===== src/rtl/counter_seq_pkg.sv =====
// counter_seq_ctrl shared types: FSM encoding and job mode constants.
// TURN only exists when COUNTER_SEQ_BOUNCE_EN is defined.
package counter_seq_pkg;

  typedef enum logic [2:0] {
    S_IDLE,
    S_LOAD,
    S_RUN,
`ifdef COUNTER_SEQ_BOUNCE_EN
    S_TURN,
`endif
    S_DONE
  } state_t;

  localparam logic [1:0] MODE_UP     = 2'b00;
  localparam logic [1:0] MODE_DOWN   = 2'b01;
  localparam logic [1:0] MODE_BOUNCE = 2'b10;

endpackage


===== src/rtl/counter_seq_ctrl_clk_en_gen.sv =====
// Prescaler: ticks once every presc+1 cycles, restarting from 0 on clear.
// The tick lands on the last count of each period.
module clk_en_gen #(
  parameter int PRESC_W = 4
) (
  input  logic               clk,
  input  logic               reset,
  input  logic               clear,
  input  logic [PRESC_W-1:0] presc,
  output logic               tick
);

  logic [PRESC_W-1:0] cnt;

  assign tick = (cnt == presc);

  always_ff @(posedge clk) begin
    if (reset || clear) begin
      cnt <= '0;
    end else if (tick) begin
      cnt <= '0;
    end else begin
      cnt <= cnt + {{(PRESC_W-1){1'b0}}, 1'b1};
    end
  end

endmodule


===== src/rtl/counter_seq_ctrl.sv =====
// Job sequencer driving the control side of an up/down counter.
// Define COUNTER_SEQ_BOUNCE_EN to add bounce mode and the TURN state.
module counter_seq_ctrl
  import counter_seq_pkg::*;
#(
  parameter int N       = 2,
  parameter int PRESC_W = 4,
  parameter int REP_W   = 4
) (
  input  logic               clk,
  input  logic               reset,
  input  logic               cmd_valid,
  output logic               cmd_ready,
  input  logic [N-1:0]       cmd_start,
  input  logic [N-1:0]       cmd_bound,
  input  logic [1:0]         cmd_mode,
  input  logic [PRESC_W-1:0] cmd_presc,
  input  logic [REP_W-1:0]   cmd_reps,
  input  logic               abort,
  input  logic               co,
  output logic               load,
  output logic               en,
  output logic               clkEN,
  output logic               direction,
  output logic [N-1:0]       par_load,
  output logic [N-1:0]       upper_bound,
  output logic               busy,
  output logic               done
);

  state_t state, state_d;

  logic [N-1:0]       start_q;
  logic [PRESC_W-1:0] presc_q;
  logic [REP_W-1:0]   reps_q;
  logic [REP_W-1:0]   rep_cnt;
  logic [REP_W-1:0]   rep_nxt;
  logic               accept;
  logic               last;
  logic               tick;
  logic               turn_hit;

  assign cmd_ready = (state == S_IDLE);
  assign busy      = !cmd_ready;
  assign accept    = cmd_ready && cmd_valid && !abort;
  assign par_load  = start_q;
  assign rep_nxt   = rep_cnt + {{(REP_W-1){1'b0}}, 1'b1};
  assign last      = (reps_q != '0) && (rep_nxt == reps_q);

`ifdef COUNTER_SEQ_BOUNCE_EN
  logic [N-1:0] bound_q;
  logic [1:0]   mode_q;
  logic         phase;
  logic         bounce;

  assign bounce   = (mode_q == MODE_BOUNCE);
  assign turn_hit = bounce && !phase;

  always_ff @(posedge clk) begin
    if (reset) begin
      bound_q <= '0;
      mode_q  <= '0;
      phase   <= 1'b0;
    end else if (accept) begin
      bound_q <= cmd_bound;
      mode_q  <= cmd_mode;
      phase   <= 1'b0;
    end else if (state == S_TURN && !abort) begin
      phase <= !phase;
    end
  end
`else
  assign turn_hit = 1'b0;
`endif

  clk_en_gen #(
    .PRESC_W(PRESC_W)
  ) u_presc (
    .clk  (clk),
    .reset(reset),
    .clear(state != S_RUN),
    .presc(presc_q),
    .tick (tick)
  );

  always_comb begin
    state_d = state;
    load    = 1'b0;
    en      = 1'b0;
    clkEN   = 1'b0;
    done    = 1'b0;
    unique case (state)
      S_IDLE: begin
        if (accept) state_d = S_LOAD;
      end
      S_LOAD: begin
        load    = 1'b1;
        clkEN   = 1'b1;
        state_d = S_RUN;
      end
      S_RUN: begin
        en    = !co;
        clkEN = tick;
        if (co) begin
          if (last && !turn_hit) state_d = S_DONE;
`ifdef COUNTER_SEQ_BOUNCE_EN
          else if (bounce) state_d = S_TURN;
`endif
          else state_d = S_LOAD;
        end
      end
`ifdef COUNTER_SEQ_BOUNCE_EN
      S_TURN: begin
        state_d = S_RUN;
      end
`endif
      S_DONE: begin
        done    = 1'b1;
        state_d = S_IDLE;
      end
      default: state_d = S_IDLE;
    endcase
    // abort wins over any hit or completion in the same cycle
    if (abort && state != S_IDLE) begin
      state_d = S_IDLE;
      done    = 1'b0;
    end
  end

  always_ff @(posedge clk) begin
    if (reset) begin
      state       <= S_IDLE;
      start_q     <= '0;
      presc_q     <= '0;
      reps_q      <= '0;
      rep_cnt     <= '0;
      direction   <= 1'b0;
      upper_bound <= '0;
    end else begin
      state <= state_d;
      if (accept) begin
        start_q     <= cmd_start;
        presc_q     <= cmd_presc;
        reps_q      <= cmd_reps;
        rep_cnt     <= '0;
        direction   <= (cmd_mode != MODE_DOWN);
        upper_bound <= cmd_bound;
      end
      if (state == S_RUN && co && !abort && !turn_hit) begin
        rep_cnt <= rep_nxt;
      end
`ifdef COUNTER_SEQ_BOUNCE_EN
      if (state == S_TURN && !abort) begin
        direction   <= !direction;
        upper_bound <= phase ? bound_q : start_q;
      end
`endif
    end
  end

endmodule


===== config.mk =====
export PLATFORM = asap7
export DESIGN_NAME = counter_seq_ctrl
export DESIGN_NICKNAME = d
export VERILOG_FILES = /design/src/rtl/counter_seq_pkg.sv /design/src/rtl/counter_seq_ctrl_clk_en_gen.sv /design/src/rtl/counter_seq_ctrl.sv
export SDC_FILE = /design/constraint.sdc
export NUM_CORES = 1
export LEC_CHECK = 0
export ABC_AREA = 1
export BUFFER_PORTS_ARGS = -buffer_cell BUFx2_ASAP7_75t_R
export CAP_MARGIN = 0
export CORE_ASPECT_RATIO = 0.75
export CORE_UTILIZATION = 54
export CORNER = TC
export DETAILED_ROUTE_END_ITERATION = 12
export GPL_TIMING_DRIVEN = 0
export PLACE_DENSITY = 0.89
export SLEW_MARGIN = 20
export SYNTH_ARGS = -nofsm -noshare
export SYNTH_HDL_FRONTEND = slang
export SYNTH_HIERARCHICAL = 1
export SYNTH_MINIMUM_KEEP_SIZE = 0
export SYNTH_SLANG_ARGS = --single-unit

===== constraint.sdc =====
# times in ps, capacitances in fF
create_clock -name clk -period 270 [get_ports clk]
set_clock_uncertainty 10 [all_clocks]
set_input_delay 40.5 -clock clk [delete_from_list [all_inputs] [get_ports clk]]
set_output_delay 40.5 -clock clk [all_outputs]
set_load 1 [all_outputs]

; Word-level counts from Yosys, hierarchy flattened
; Index checks and enable logic that the tools add are counted.
[word_totals]
reg_bits = 24
latchBits = 0
ram_bits = 0
mem_bits_ro = 0
inputBits = 19
out_inout_bits = 11
wordCells = 47
n_memories = 0
[classes]
addsub = 2
n_mul = 0
div = 0
order_cmp = 0
eq_ne = 9
n_shift = 0
muxes = 11
n_bitwise = 0
reduce_logical = 17
[ops]
columns = cell, n
row1 = 3-bit case mux with 3 select lines, 1
row2 = "4-bit by 1-bit adder with 4-bit output, second input constant", 2
row3 = 4-bit equality test, 2
row4 = 4-bit 2-to-1 mux, 2
row5 = "3-bit by 2-bit equality test with 1-bit output, second input constant", 2
row6 = 1-bit logical AND, 6
row7 = 3-bit 2-to-1 mux, 2
row8 = 1-bit 2-to-1 mux, 4
row9 = "2-bit by 1-bit inequality test with 1-bit output, second input constant", 2
row10 = 4-bit nonzero test, 1
row11 = 2-bit OR reduction, 2
row12 = "3-bit by 1-bit equality test with 1-bit output, second input constant", 1
row13 = 1-bit logical NOT, 3
row14 = 3-bit logical NOT, 1
row15 = "3-bit by 2-bit inequality test with 1-bit output, second input constant", 1
row16 = 3-bit nonzero test, 1
row17 = 2-bit 2-to-1 mux, 1
row18 = "2-bit inequality test, second input constant", 1
row19 = 1-bit case mux with 2 select lines, 1
row20 = 2-bit AND reduction, 1
row21 = 2-bit nonzero test, 1
row22 = 1-bit logical OR, 1

; Depth between registers and ports, before layout
; Gate-level depths: netlist of run 1.
[logic_depth]
ltp_word = 6
depth_mapped = 9
ltp_nobuf = 8

; Cells and area by module
; The synthesis of run 1 kept the hierarchy.
[by_module_without_submodules]
columns = mod, instances, cells_each, area_each_um2, seq_area_each_um2
row1 = counter_seq_ctrl, 1, 121, 14.915, 5.540
row2 = clk_en_gen, 1, 23, 3.441, 1.166

; Least setup slack after synthesis of run 1
; No wires, ideal clock.
[synth_path]
path_type = reg2reg
start = register state[0]
end = register rep_cnt[2]
setup_ps = 17.8
arrival_time_ps = 200.1
required_time_ps = 242.2
setup_slack_ps = 42.1
stages_incl_launch_ff = 9
path_buffers = 0
period_less_slack_ps = 227.9
path_cell_list = DFFHQNx1 -> INVx2 -> NOR2x2 -> NAND2x1 -> NOR2x1 -> INVx2 -> NAND2x2 -> NOR2x1 -> OA21x2
[synth_via]
elab_chain_len = 4
elab_cells_between_ends = 8
classes_between = eq/ne (1) / mux (1) / reduce/logical (6)
[synth_rtl]
columns = item, line
row1 = "start, declared", counter_seq_ctrl.sv:31  ; state_t state, state_d;
row2 = "start signal, assigned", counter_seq_ctrl.sv:140  ; state <= state_d;
row3 = 3-bit by 2-bit equality test with 1-bit output / 3-bit logical NOT (equally long branches), "counter_seq_ctrl.sv:149, counter_seq_ctrl.sv:43"
row4 = 1-bit logical AND (on tied branches) (2 in series), "counter_seq_ctrl.sv:149, counter_seq_ctrl.sv:45"
row5 = 4-bit 2-to-1 mux / 2-bit nonzero test (equally long branches), -
row6 = "end signal, assigned", counter_seq_ctrl.sv:150  ; rep_cnt <= rep_nxt;
row7 = "end, declared", counter_seq_ctrl.sv:36  ; logic [REP_W-1:0] rep_cnt;
; Several ways; a longest one is shown, not always the timed one.
; A chain may end at the register's enable or synchronous reset.

; Worst setup path after layout of run 1
[layout_path]
start = register presc_q[1]
end = output clkEN
[layout_via]
elab_chain_len = 2
[layout_rtl]
columns = item, line
row1 = "start, declared", counter_seq_ctrl.sv:34  ; logic [PRESC_W-1:0] presc_q;
row2 = "start signal, assigned", counter_seq_ctrl.sv:143  ; presc_q <= cmd_presc;
row3 = 4-bit equality test, counter_seq_ctrl_clk_en_gen.sv:15  ; assign tick = (cnt == presc);
row4 = net tick, counter_seq_ctrl.sv:40  ; logic tick;
row5 = 1-bit case mux with 2 select lines, counter_seq_ctrl.sv:92  ; unique case (state)
row6 = "end, declared", counter_seq_ctrl.sv:23  ; output logic clkEN,
; The timed path passes the listed nets, and every way through them passes these cells.

==> impl_metrics.json, run 1 <==
{
  "status": "complete, but fails checks",
  "violations": "setup timing",
  "dr_total_vias": 1267,
  "synth_nets": 163,
  "yosys.area_share.adder_pct": 0,
  "cts_sinks": 23,
  "synth_area_sq_um": 18.4,
  "drt_iter0_drc": 17,
  "vdd_drop_max_mv": 2.89,
  "grt_use_total_pct": 6.79,
  "arrival_ps": 220,
  "hold_ws_ps": 5.27,
  "leakagePower_uw": 0.0219,
  "synthTopCellsByArea": "DFFHQNx1 37%, OA21x2 12%, NOR2x1 8.1%",
  "clk_pin_slew_ps": 42,
  "ioPinCount": 30,
  "end_kind": "output pin",
  "seq_area_sq_um": 6.71,
  "fillers": 174,
  "power_frac_comb_pct": 19.9,
  "worstPathMaxFanout": 2,
  "synth_xor_xnor_area_share_pct": 8.98,
  "wire_per_inst_microns": 1.41,
  "core_area_sq_um": 32.5,
  "cts_buffers": 3,
  "port_buffers": 29,
  "pwr-share-seq_pct": 46.0,
  "use_m3_pct": 14.6,
  "cts_tree": "built",
  "async_flop_share_pct": 0,
  "total_power_uw": 239,
  "fin_crit_sh_pct": 100,
  "rsz0062_at_grt": "true",
  "p_int_uw": 181,
  "period_needed_ps": 271,
  "ys_types": 26,
  "synth_top_area_share_pct": 36.5,
  "max-cap-violations": 0,
  "hold_class": "in2reg",
  "busiest_layer": "M3",
  "r2r_start": "state[1]$_SDFFE_PP0P_",
  "power.share.switching_pct": 24.6,
  "synth_ff_type": "DFFHQNx1",
  "die-area_sq_um": 61.6,
  "drive_above_1_share_pct": 48.4,
  "dpl.hpwl_microns": 255,
  "synth_warnings": 33,
  "grtUsagem4_pct": 3.25,
  "start_kind": "flip-flop",
  "start_util_pct": 56.4,
  "worstPathRequired_ps": 220,
  "min_from": "cmd_reps[0]",
  "final-setup-viol-count": 1,
  "use_m2_pct": 13.4,
  "grt_pass1_vias": 1305,
  "vias_per_cell": 5.71,
  "drt-total-wl_microns": 313,
  "synth-simple-area-share_pct": 22.9,
  "synthTopCellsByCount": "23 x DFFHQNx1, 23 x INVx1, 21 x OA21x2",
  "multi_input_area_sq_um": 9.80,
  "first_pass_iters": 2,
  "cts-root-buf": "BUFx2",
  "grt_pass1_wl_microns": 538,
  "die_w_microns": 8.73,
  "clk_latency_ps": 50,
  "critPathLaunch": "presc_q[1]$_SDFFE_PP0P_",
  "syn2layout_area_growth_pct": 25.3,
  "drc": 0,
  "clock_path_buffers": 2,
  "maxSlewHeadroom_pct": 83.7,
  "yosysSeqAreaShare_pct": 36.5,
  "grt.overflow.total": 0,
  "die_y_microns": 7.05,
  "rrSetupSlack_ps": 18,
  "htree_levels": 1,
  "postRouteAntennaNets": 0,
  "yosysTopAreaCell": "DFFHQNx1",
  "clkPwrFrac_pct": 34.1,
  "crit_type": "reg2out",
  "synth-compound-area-share_pct": 21.5,
  "row_count": 18,
  "power_density_nw_per_um2": 10400,
  "synth_cells": 144,
  "syn_area_per_cell_sq_um": 0.127,
  "pre_cts_slack_ps": 24.1,
  "synth_comb_area_leader": "simple AND/OR/NAND/NOR gates",
  "diodes": 0,
  "finalWorstSetupSlack_ps": -0.919,
  "grt_start_max_net_pins": 15,
  "globalplace.congestion": 0.512,
  "fin_nets": 206,
  "ys_seq_elements": 23,
  "switchingPower_uw": 58.9,
  "clock.fmax_mhz": 3690,
  "slew_violations": 0,
  "hold_viol": 0,
  "worst_pin_slew_ps": 52.2
}
[logic make-up (layout without fill, tap and decap cells)]
kind of cell    count (synthesis)  in the layout
xor+xnor                       10             10
buf+inv                        31             73
flops                          23             23
compound gates                 37             37
simple gates                   43             43
[final cells by class]
cell class	instances	area share (%)
buffer	5	2.85
timing repair buffer	38	12.6
clock buffer	4	2.85
tap	36	4.56
multi-input combinational	90	42.6
sequential	23	29.2
inverter	26	5.39
[worst max-delay path, stage by stage, from the launching register on]
cell	delay, ps
DFFHQNx1	61
INVx2	12
XOR2x1	28
NAND2x2	17
NOR2x1	13
AO21x1	21
BUFx3	18
[registers in the layout, summed over array words and instances (netlist names)]
name         flops
par_load         2
state            2
u_presc/cnt      4
reps_q           4
upper_bound      2
direction        1
rep_cnt          4
presc_q          4
[per-stage QoR]
step / util [%] / setup TNS, ps / std cells / area, sq um
finish: 70.7 / -0.919 / 222 / 23.0
global route: 70.7 / -9.51 / 222 / 23.0
CTS: 69.5 / -4.98 / 218 / 22.6
detailed placement: 66.1 / 0 / 209 / 21.5
global placement: 66.1 / 0 / 209 / 21.5
floorplan: - / 0 / 144 / 18.4
[final timing paths]
kind	to	cells past startpoint
max	clkEN	6
max reg2reg	reps_q[3]$_SDFFE_PP0P_	7
min reg2reg	direction$_SDFFE_PP0P_	1
min	reps_q[0]$_SDFFE_PP0P_	2
[layer usage]
metal | routed length, microns | up-vias
M1 | - | 529
M3 | 155 | 61
M2 | 117 | 666
M6 | 0 | 0
M4 | 33 | 11
M7 | 0 | -
M5 | 7 | 0
[cells in the final DEF (no fill, tap or decap), types with 3 or more instances in the layout]
cell type / n
OA21x2: 21
DFFHQNx1: 23
AO21x1: 4
INVx2: 5
XOR2x2: 4
AND3x1: 4
BUFx2: 33
AOI21x1: 3
XNOR2x2: 3
NOR2x1: 17
NAND2x1: 12
BUFx3: 11
INVx1: 20
OA211x2: 3
XOR2x1: 3
NAND2x2: 4
OAI21x1: 5
[power groups by stage]
stage          Sequential, uW  Combinational (uW)  Clock (uW)
6_report                  110                47.6        81.6
5_1_grt                   110                50.0        84.6
4_1_cts                   110                45.2        82.2
3_5_place_dp              115                43.9           0
3_3_place_gp              115                43.1           0
2_1_floorplan             115                32.4           0
[what timing repair did]
item                                   4_1_cts  5_1_grt
cloned                                       0        0
endpoints found under the hold margin        1        0
pin swaps                                    1        4
gates resized for setup                      1        3
setup buffers                                4        4
setup endpoints to repair                    2        2
hold buffers                                 1        0
(Power assumes the default switching activity.)
==> run 2, diff against run 1 <==
SKIP_LAST_GASP = 1   (was not set)
==> run 2 against run 1 <==
  * The flow still finishes with violations (setup timing)
  * Utilization hardly changed
  * Sequential power hardly changed
  * Cell count unchanged
  * Critical path depth stayed put
  * Critical path type unchanged
  * Non-clock buffer count stayed put
  * Combinational power about the same
  * Wire length down 0.64%
==> impl_metrics.json, run 2 (synthesis results as in run 1) <==
{
  "violations": "setup timing",
  "min_from": "cmd_reps[0]",
  "worstPathRequired_ps": 220,
  "max-cap-violations": 0,
  "grt_use_total_pct": 6.79,
  "hold_viol": 0,
  "clk_pin_slew_ps": 42,
  "status": "complete, but fails checks",
  "globalplace.congestion": 0.512,
  "ioPinCount": 30,
  "grt_pass1_wl_microns": 538,
  "rrSetupSlack_ps": 18,
  "postRouteAntennaNets": 0,
  "reg2reg_to": "reps_q[3]$_SDFFE_PP0P_",
  "crit_type": "reg2out",
  "arrival_ps": 220,
  "finalWorstSetupSlack_ps": -0.133,
  "wl_m4_microns": 31,
  "start_util_pct": 56.4,
  "final_util_pct": 70.7,
  "fin_tns_setup_ps": -0.133,
  "clock_path_buffers": 2,
  "hold_end": "reps_q[0]$_SDFFE_PP0P_",
  "die_w_microns": 8.73,
  "dpl.hpwl_microns": 255,
  "end_kind": "output pin",
  "rsz0062_at_grt": "true",
  "grt.overflow.total": 0,
  "drt_iter0_drc": 14,
  "period_needed_ps": 270,
  "grt_start_max_net_pins": 15,
  "drt-total-wl_microns": 311,
  "drc": 0,
  "power_density_nw_per_um2": 10400,
  "wire_per_inst_microns": 1.40,
  "diodes": 0,
  "mostFrequentLayoutCell": "BUFx2",
  "dr.max_layer_used": "M5",
  "worstPathMaxFanout": 2,
  "core_area_sq_um": 32.5,
  "cts_buffers": 3,
  "dr_total_vias": 1269,
  "grt_pass1_vias": 1307,
  "syn2layout_area_growth_pct": 25.4,
  "cts_tree": "built",
  "row_count": 18,
  "maxSlewHeadroom_pct": 83.7,
  "leakagePower_uw": 0.0220,
  "slew_violations": 0,
  "r2r_start": "state[1]$_SDFFE_PP0P_",
  "worst_pin_slew_ps": 52.2,
  "htree_levels": 1,
  "ff2ff_path_depth": 7,
  "final-setup-viol-count": 1,
  "start_kind": "flip-flop",
  "m2Wirelength_microns": 118,
  "dp_cells": 209,
  "total_power_uw": 240,
  "drive_above_1_share_pct": 48.9,
  "final_cell_mix": "33 x BUFx2, 23 x DFFHQNx1, 21 x OA21x2",
  "wl_m3_microns": 153,
  "first_pass_iters": 2,
  "cts-root-buf": "BUFx2",
  "clk_latency_ps": 51,
  "vias_per_cell": 5.72,
  "fillers": 174,
  "vdd_drop_max_mv": 3.20,
  "hold_path_depth": 2,
  "fin_nets": 206,
  "fin_crit_sh_pct": 100,
  "hold_class": "in2reg",
  "port_buffers": 29,
  "die_y_microns": 7.05,
  "die-area_sq_um": 61.6,
  "layoutNonFillerInstCount": 222,
  "cts_sinks": 23,
  "clock.fmax_mhz": 3700
}
==> run 2: power by group <==
part           total [uW]  internal [uW]  switching (uW)
clock                81.6           48.2            33.5
sequential            110            107            3.54
combinational        47.7           25.7            21.9
total                 240            181            59.0
==> run 2: worst max path at each step <==
stage | from | end | slack, ps | cells after the start
2_1_floorplan | state[0]$_SDFFE_PP0P_ | rep_cnt[2]$_SDFFE_PP0P_ | 42 | 8
3_3_place_gp | state[0]$_SDFFE_PP0P_ | rep_cnt[2]$_SDFFE_PP0P_ | 31 | 8
3_5_place_dp | state[0]$_SDFFE_PP0P_ | rep_cnt[2]$_SDFFE_PP0P_ | 24 | 8
4_1_cts | presc_q[2]$_SDFFE_PP0P_ | clkEN | -7 | 6
5_1_grt | presc_q[1]$_SDFFE_PP0P_ | clkEN | -7 | 6
6_report | presc_q[2]$_SDFFE_PP0P_ | clkEN | -0.1 | 6
==> run 2: final cells by class <==
type                            instances  area [sq um]  share of cell area, %
Clock buffer                            4         0.656                   2.85
Multi-Input combinational cell         90          9.80                   42.6
Inverter                               26          1.25                   5.45
Tap cell                               36          1.05                   4.56
Sequential cell                        23          6.71                   29.1
Timing Repair Buffer                   38          2.90                   12.6
Buffer                                  5         0.656                   2.85
==> run 2: metrics by stage <==
stage | cell area, sq um | hold WS [ps] | worst slack [ps]
finish | 23.0 | 5.21 | -0.133
global route | 23.0 | 2.28 | -7.44
CTS | 22.6 | 4.28 | -6.95
detailed placement | 21.5 | 49.3 | 24.1
global placement | 21.5 | 48.7 | 31.4
floorplan | 18.4 | 26.2 | 42.1
==> run 2: repair_timing <==
item	CTS	global route
pin swaps	0	3
endpoints found under the hold margin	1	0
setup endpoints to repair	2	2
setup buffers	4	4
hold buffers	1	0
gates cloned	0	0
gates resized for setup	1	4
==> run 2: worst max-delay path, cell delays in order, from the launching register on <==
cell	delay [ps]
DFFHQNx1	63
INVx2	13
XOR2x1	28
NAND2x2	15
NOR2x1	12
AO21x1	21
BUFx3	18
==> run 2: layer usage <==
layer	vias to the layer above	track usage (%)
M7	-	0
M6	0	0
M4	11	3.25
M3	59	14.6
M1	529	-
M5	0	1.85
M2	670	13.4
==> run 3, diff against run 2 <==
ABC_AREA = not set   (was 1)
REMOVE_ABC_BUFFERS = 1   (was not set)
==> run 3 against run 2 <==
  * Largest power group unchanged
  * Clock power is 45% lower
  * First-iteration DRC count rose to 2.6 times the previous value
  * Design area down 9.9%
  * Die area decreased by 5.0%
  * The run still ends with setup timing unresolved
  * Critical path depth stayed put
  * Non-clock buffer count fell by 6
==> impl_metrics.json, run 3 <==
{
  "hold_class": "in2reg",
  "violations": "setup timing",
  "leakagePower_uw": 0.0193,
  "fin_crit_sh_pct": 106,
  "period_needed_ps": 286,
  "vias_per_cell": 6.16,
  "row_count": 17,
  "grt_use_total_pct": 6.57,
  "die_w_microns": 8.50,
  "start_util_pct": 58.0,
  "finalWorstSetupSlack_ps": -16.4,
  "cts-root-buf": "BUFx2",
  "core_area_sq_um": 29.5,
  "die_y_microns": 6.88,
  "yosysSeqAreaShare_pct": 39.2,
  "port_buffers": 29,
  "synth_warnings": 33,
  "drt_iter0_drc": 37,
  "cts_buffers": 3,
  "cpPeakStageDelay_ps": 61,
  "final_util_pct": 70.3,
  "status": "complete, but fails checks",
  "syn2layout_area_growth_pct": 21.1,
  "grt_pass1_vias": 1248,
  "synth_ff_type": "DFFHQNx1",
  "grt_start_max_net_pins": 19,
  "grt_pass1_wl_microns": 494,
  "power_density_nw_per_um2": 9390,
  "synthTopCellsByArea": "DFFHQNx1 39%, OA211x2 8.9%, INVx1 5.9%",
  "cts_sinks": 23,
  "dr_total_vias": 1245,
  "cpMostUsedCell": "INVx2",
  "clk_pin_slew_ps": 39,
  "die-area_sq_um": 58.5,
  "rsz0062_at_grt": "true",
  "end_kind": "output pin",
  "grt.overflow.total": 0,
  "first_pass_iters": 2,
  "clk_latency_ps": 49,
  "clock.fmax_mhz": 3490,
  "fin_nets": 188,
  "fin_tns_setup_ps": -16.4,
  "arrival_ps": 236,
  "drc": 0,
  "async_flop_share_pct": 0,
  "clock_path_buffers": 2,
  "htree_levels": 1,
  "path_cells": "INVx2, XNOR2x1, OR4x2, INVx2, AO21x1, BUFx3",
  "drive_above_1_share_pct": 53.6,
  "final-setup-viol-count": 1,
  "final_cell_mix": "34 x BUFx2, 21 x DFFHQNx1, 20 x INVx1",
  "critPathBufInv": 3,
  "syn_area_per_cell_sq_um": 0.131,
  "worst_pin_slew_ps": 92.5,
  "synth_cells": 131,
  "seq_area_sq_um": 6.74,
  "crit_family": "flip-flops",
  "slowest_stage": "DFFHQNx1",
  "multi_input_area_sq_um": 8.79,
  "slew_violations": 0,
  "start_kind": "flip-flop",
  "max-cap-violations": 0,
  "ys_seq_elements": 23,
  "crit_type": "reg2out",
  "worstPathMaxFanout": 2,
  "cts_tree": "built",
  "worstPathRequired_ps": 220,
  "mostFrequentLayoutCell": "BUFx2",
  "maxSlewHeadroom_pct": 71.1,
  "dpl.hpwl_microns": 216,
  "postRouteAntennaNets": 0,
  "fillers": 139,
  "synth_area_sq_um": 17.1,
  "synthTopCellsByCount": "23 x DFFHQNx1, 23 x INVx1, 13 x OA211x2",
  "wire_per_inst_microns": 1.47,
  "hold_viol": 0,
  "ioPinCount": 30,
  "yosysTopAreaCell": "DFFHQNx1",
  "diodes": 0,
  "drt-total-wl_microns": 296,
  "vdd_drop_max_mv": 2.64,
  "ys_types": 29,
  "globalplace.congestion": 0.494,
  "synth_top_area_share_pct": 39.2
}
## run 3: cell count changes in the layout (fill, tap and decap cells not counted), sizes merged, moves of 5 or more
| cell | before | now |
|---|---|---|
| BUF | 47 | 41 |
| NAND2 | 16 | 10 |
| OA21 | 21 | 4 |
| OR2 | 0 | 9 |
| NOR2 | 18 | 3 |
| OR3 | 2 | 7 |
| OA211 | 3 | 13 |
## run 3: path summary, 6_finish.rpt
path	startpoint	end	slack (ps)	cells past startpoint
worst max-delay path	presc_q[1]$_SDFFE_PP0P_	clkEN	-16	6
worst min register to register	rep_cnt[3]$_SDFFE_PP0P_	rep_cnt[3]$_SDFFE_PP0P_	63	2
worst max register to register	state[1]$_SDFFE_PP0P_	reps_q[2]$_SDFFE_PP0P_	6	5
worst min-delay path	cmd_reps[1]	reps_q[1]$_SDFFE_PP0P_	8	2
## run 3: final cells by class
type / count / share of cell area, %
multi-input cells: 80 / 42.4
flip-flops and latches: 23 / 32.5
repair buffers: 37 / 13.5
inverters: 24 / 5.41
well taps: 34 / 4.78
clock buffers: 4 / 1.41
## run 3: logic make-up after synthesis
family | after synthesis | synth area share (%)
simple gates | 44 | 23.8
buf+inv | 28 | 9.88
xor+xnor | 9 | 8.77
flops | 23 | 39.2
compound gates | 27 | 18.4
## run 3: through the flow
| step | cell area (sq um) | setup slack, ps | power [uW] | instances | hold slack (ps) |
|---|---|---|---|---|---|
| after CTS | 20.4 | -20.0 | 193 | 200 | 7.17 |
| after global placement | 19.6 | -15.4 | 150 | 190 | 52.3 |
| after global routing | 20.7 | -22.7 | 200 | 202 | 4.29 |
| final | 20.7 | -16.4 | 195 | 202 | 7.59 |
| after detailed placement | 19.6 | -17.2 | 150 | 190 | 52.1 |
| after floorplan | 16.5 | 2.82 | 139 | 127 | 25.2 |
## run 3: where the power goes
part,total [uW],switching (uW),internal [uW]
registers,109,3.16,106
clock network,44.8,29.6,15.2
logic,40.3,17.9,22.4
## run 3: per-layer routing
metal / wire length, microns / part of all wire (%) / GRT usage, % / vias to the layer above
M1: - / - / - / 501
M2: 118 / 40 / 12.9 / 660
M3: 137 / 46 / 12.9 / 65
M4: 26 / 8.8 / 3.74 / 19
M5: 13 / 4.4 / 2.64 / 0
M6: 0 / 0 / 0 / 0
M7: 0 / 0 / 0 / -
## run 3: timing repair
item                       4_1_cts  5_1_grt
hold endpoints to repair         3        0
resized for setup                3        6
pin swaps                        1        2
setup endpoints to repair       15       14
hold buffers                     2        0
setup buffers                    4        2
## run 3: worst register-to-register path: cells and delay by family, from the launching register on
family	cells	stage delay, ps
AOI/OAI and AO/OA	1	34
buffers and inverters	2	60
DFF	1	69
and+or+nand+nor	2	78
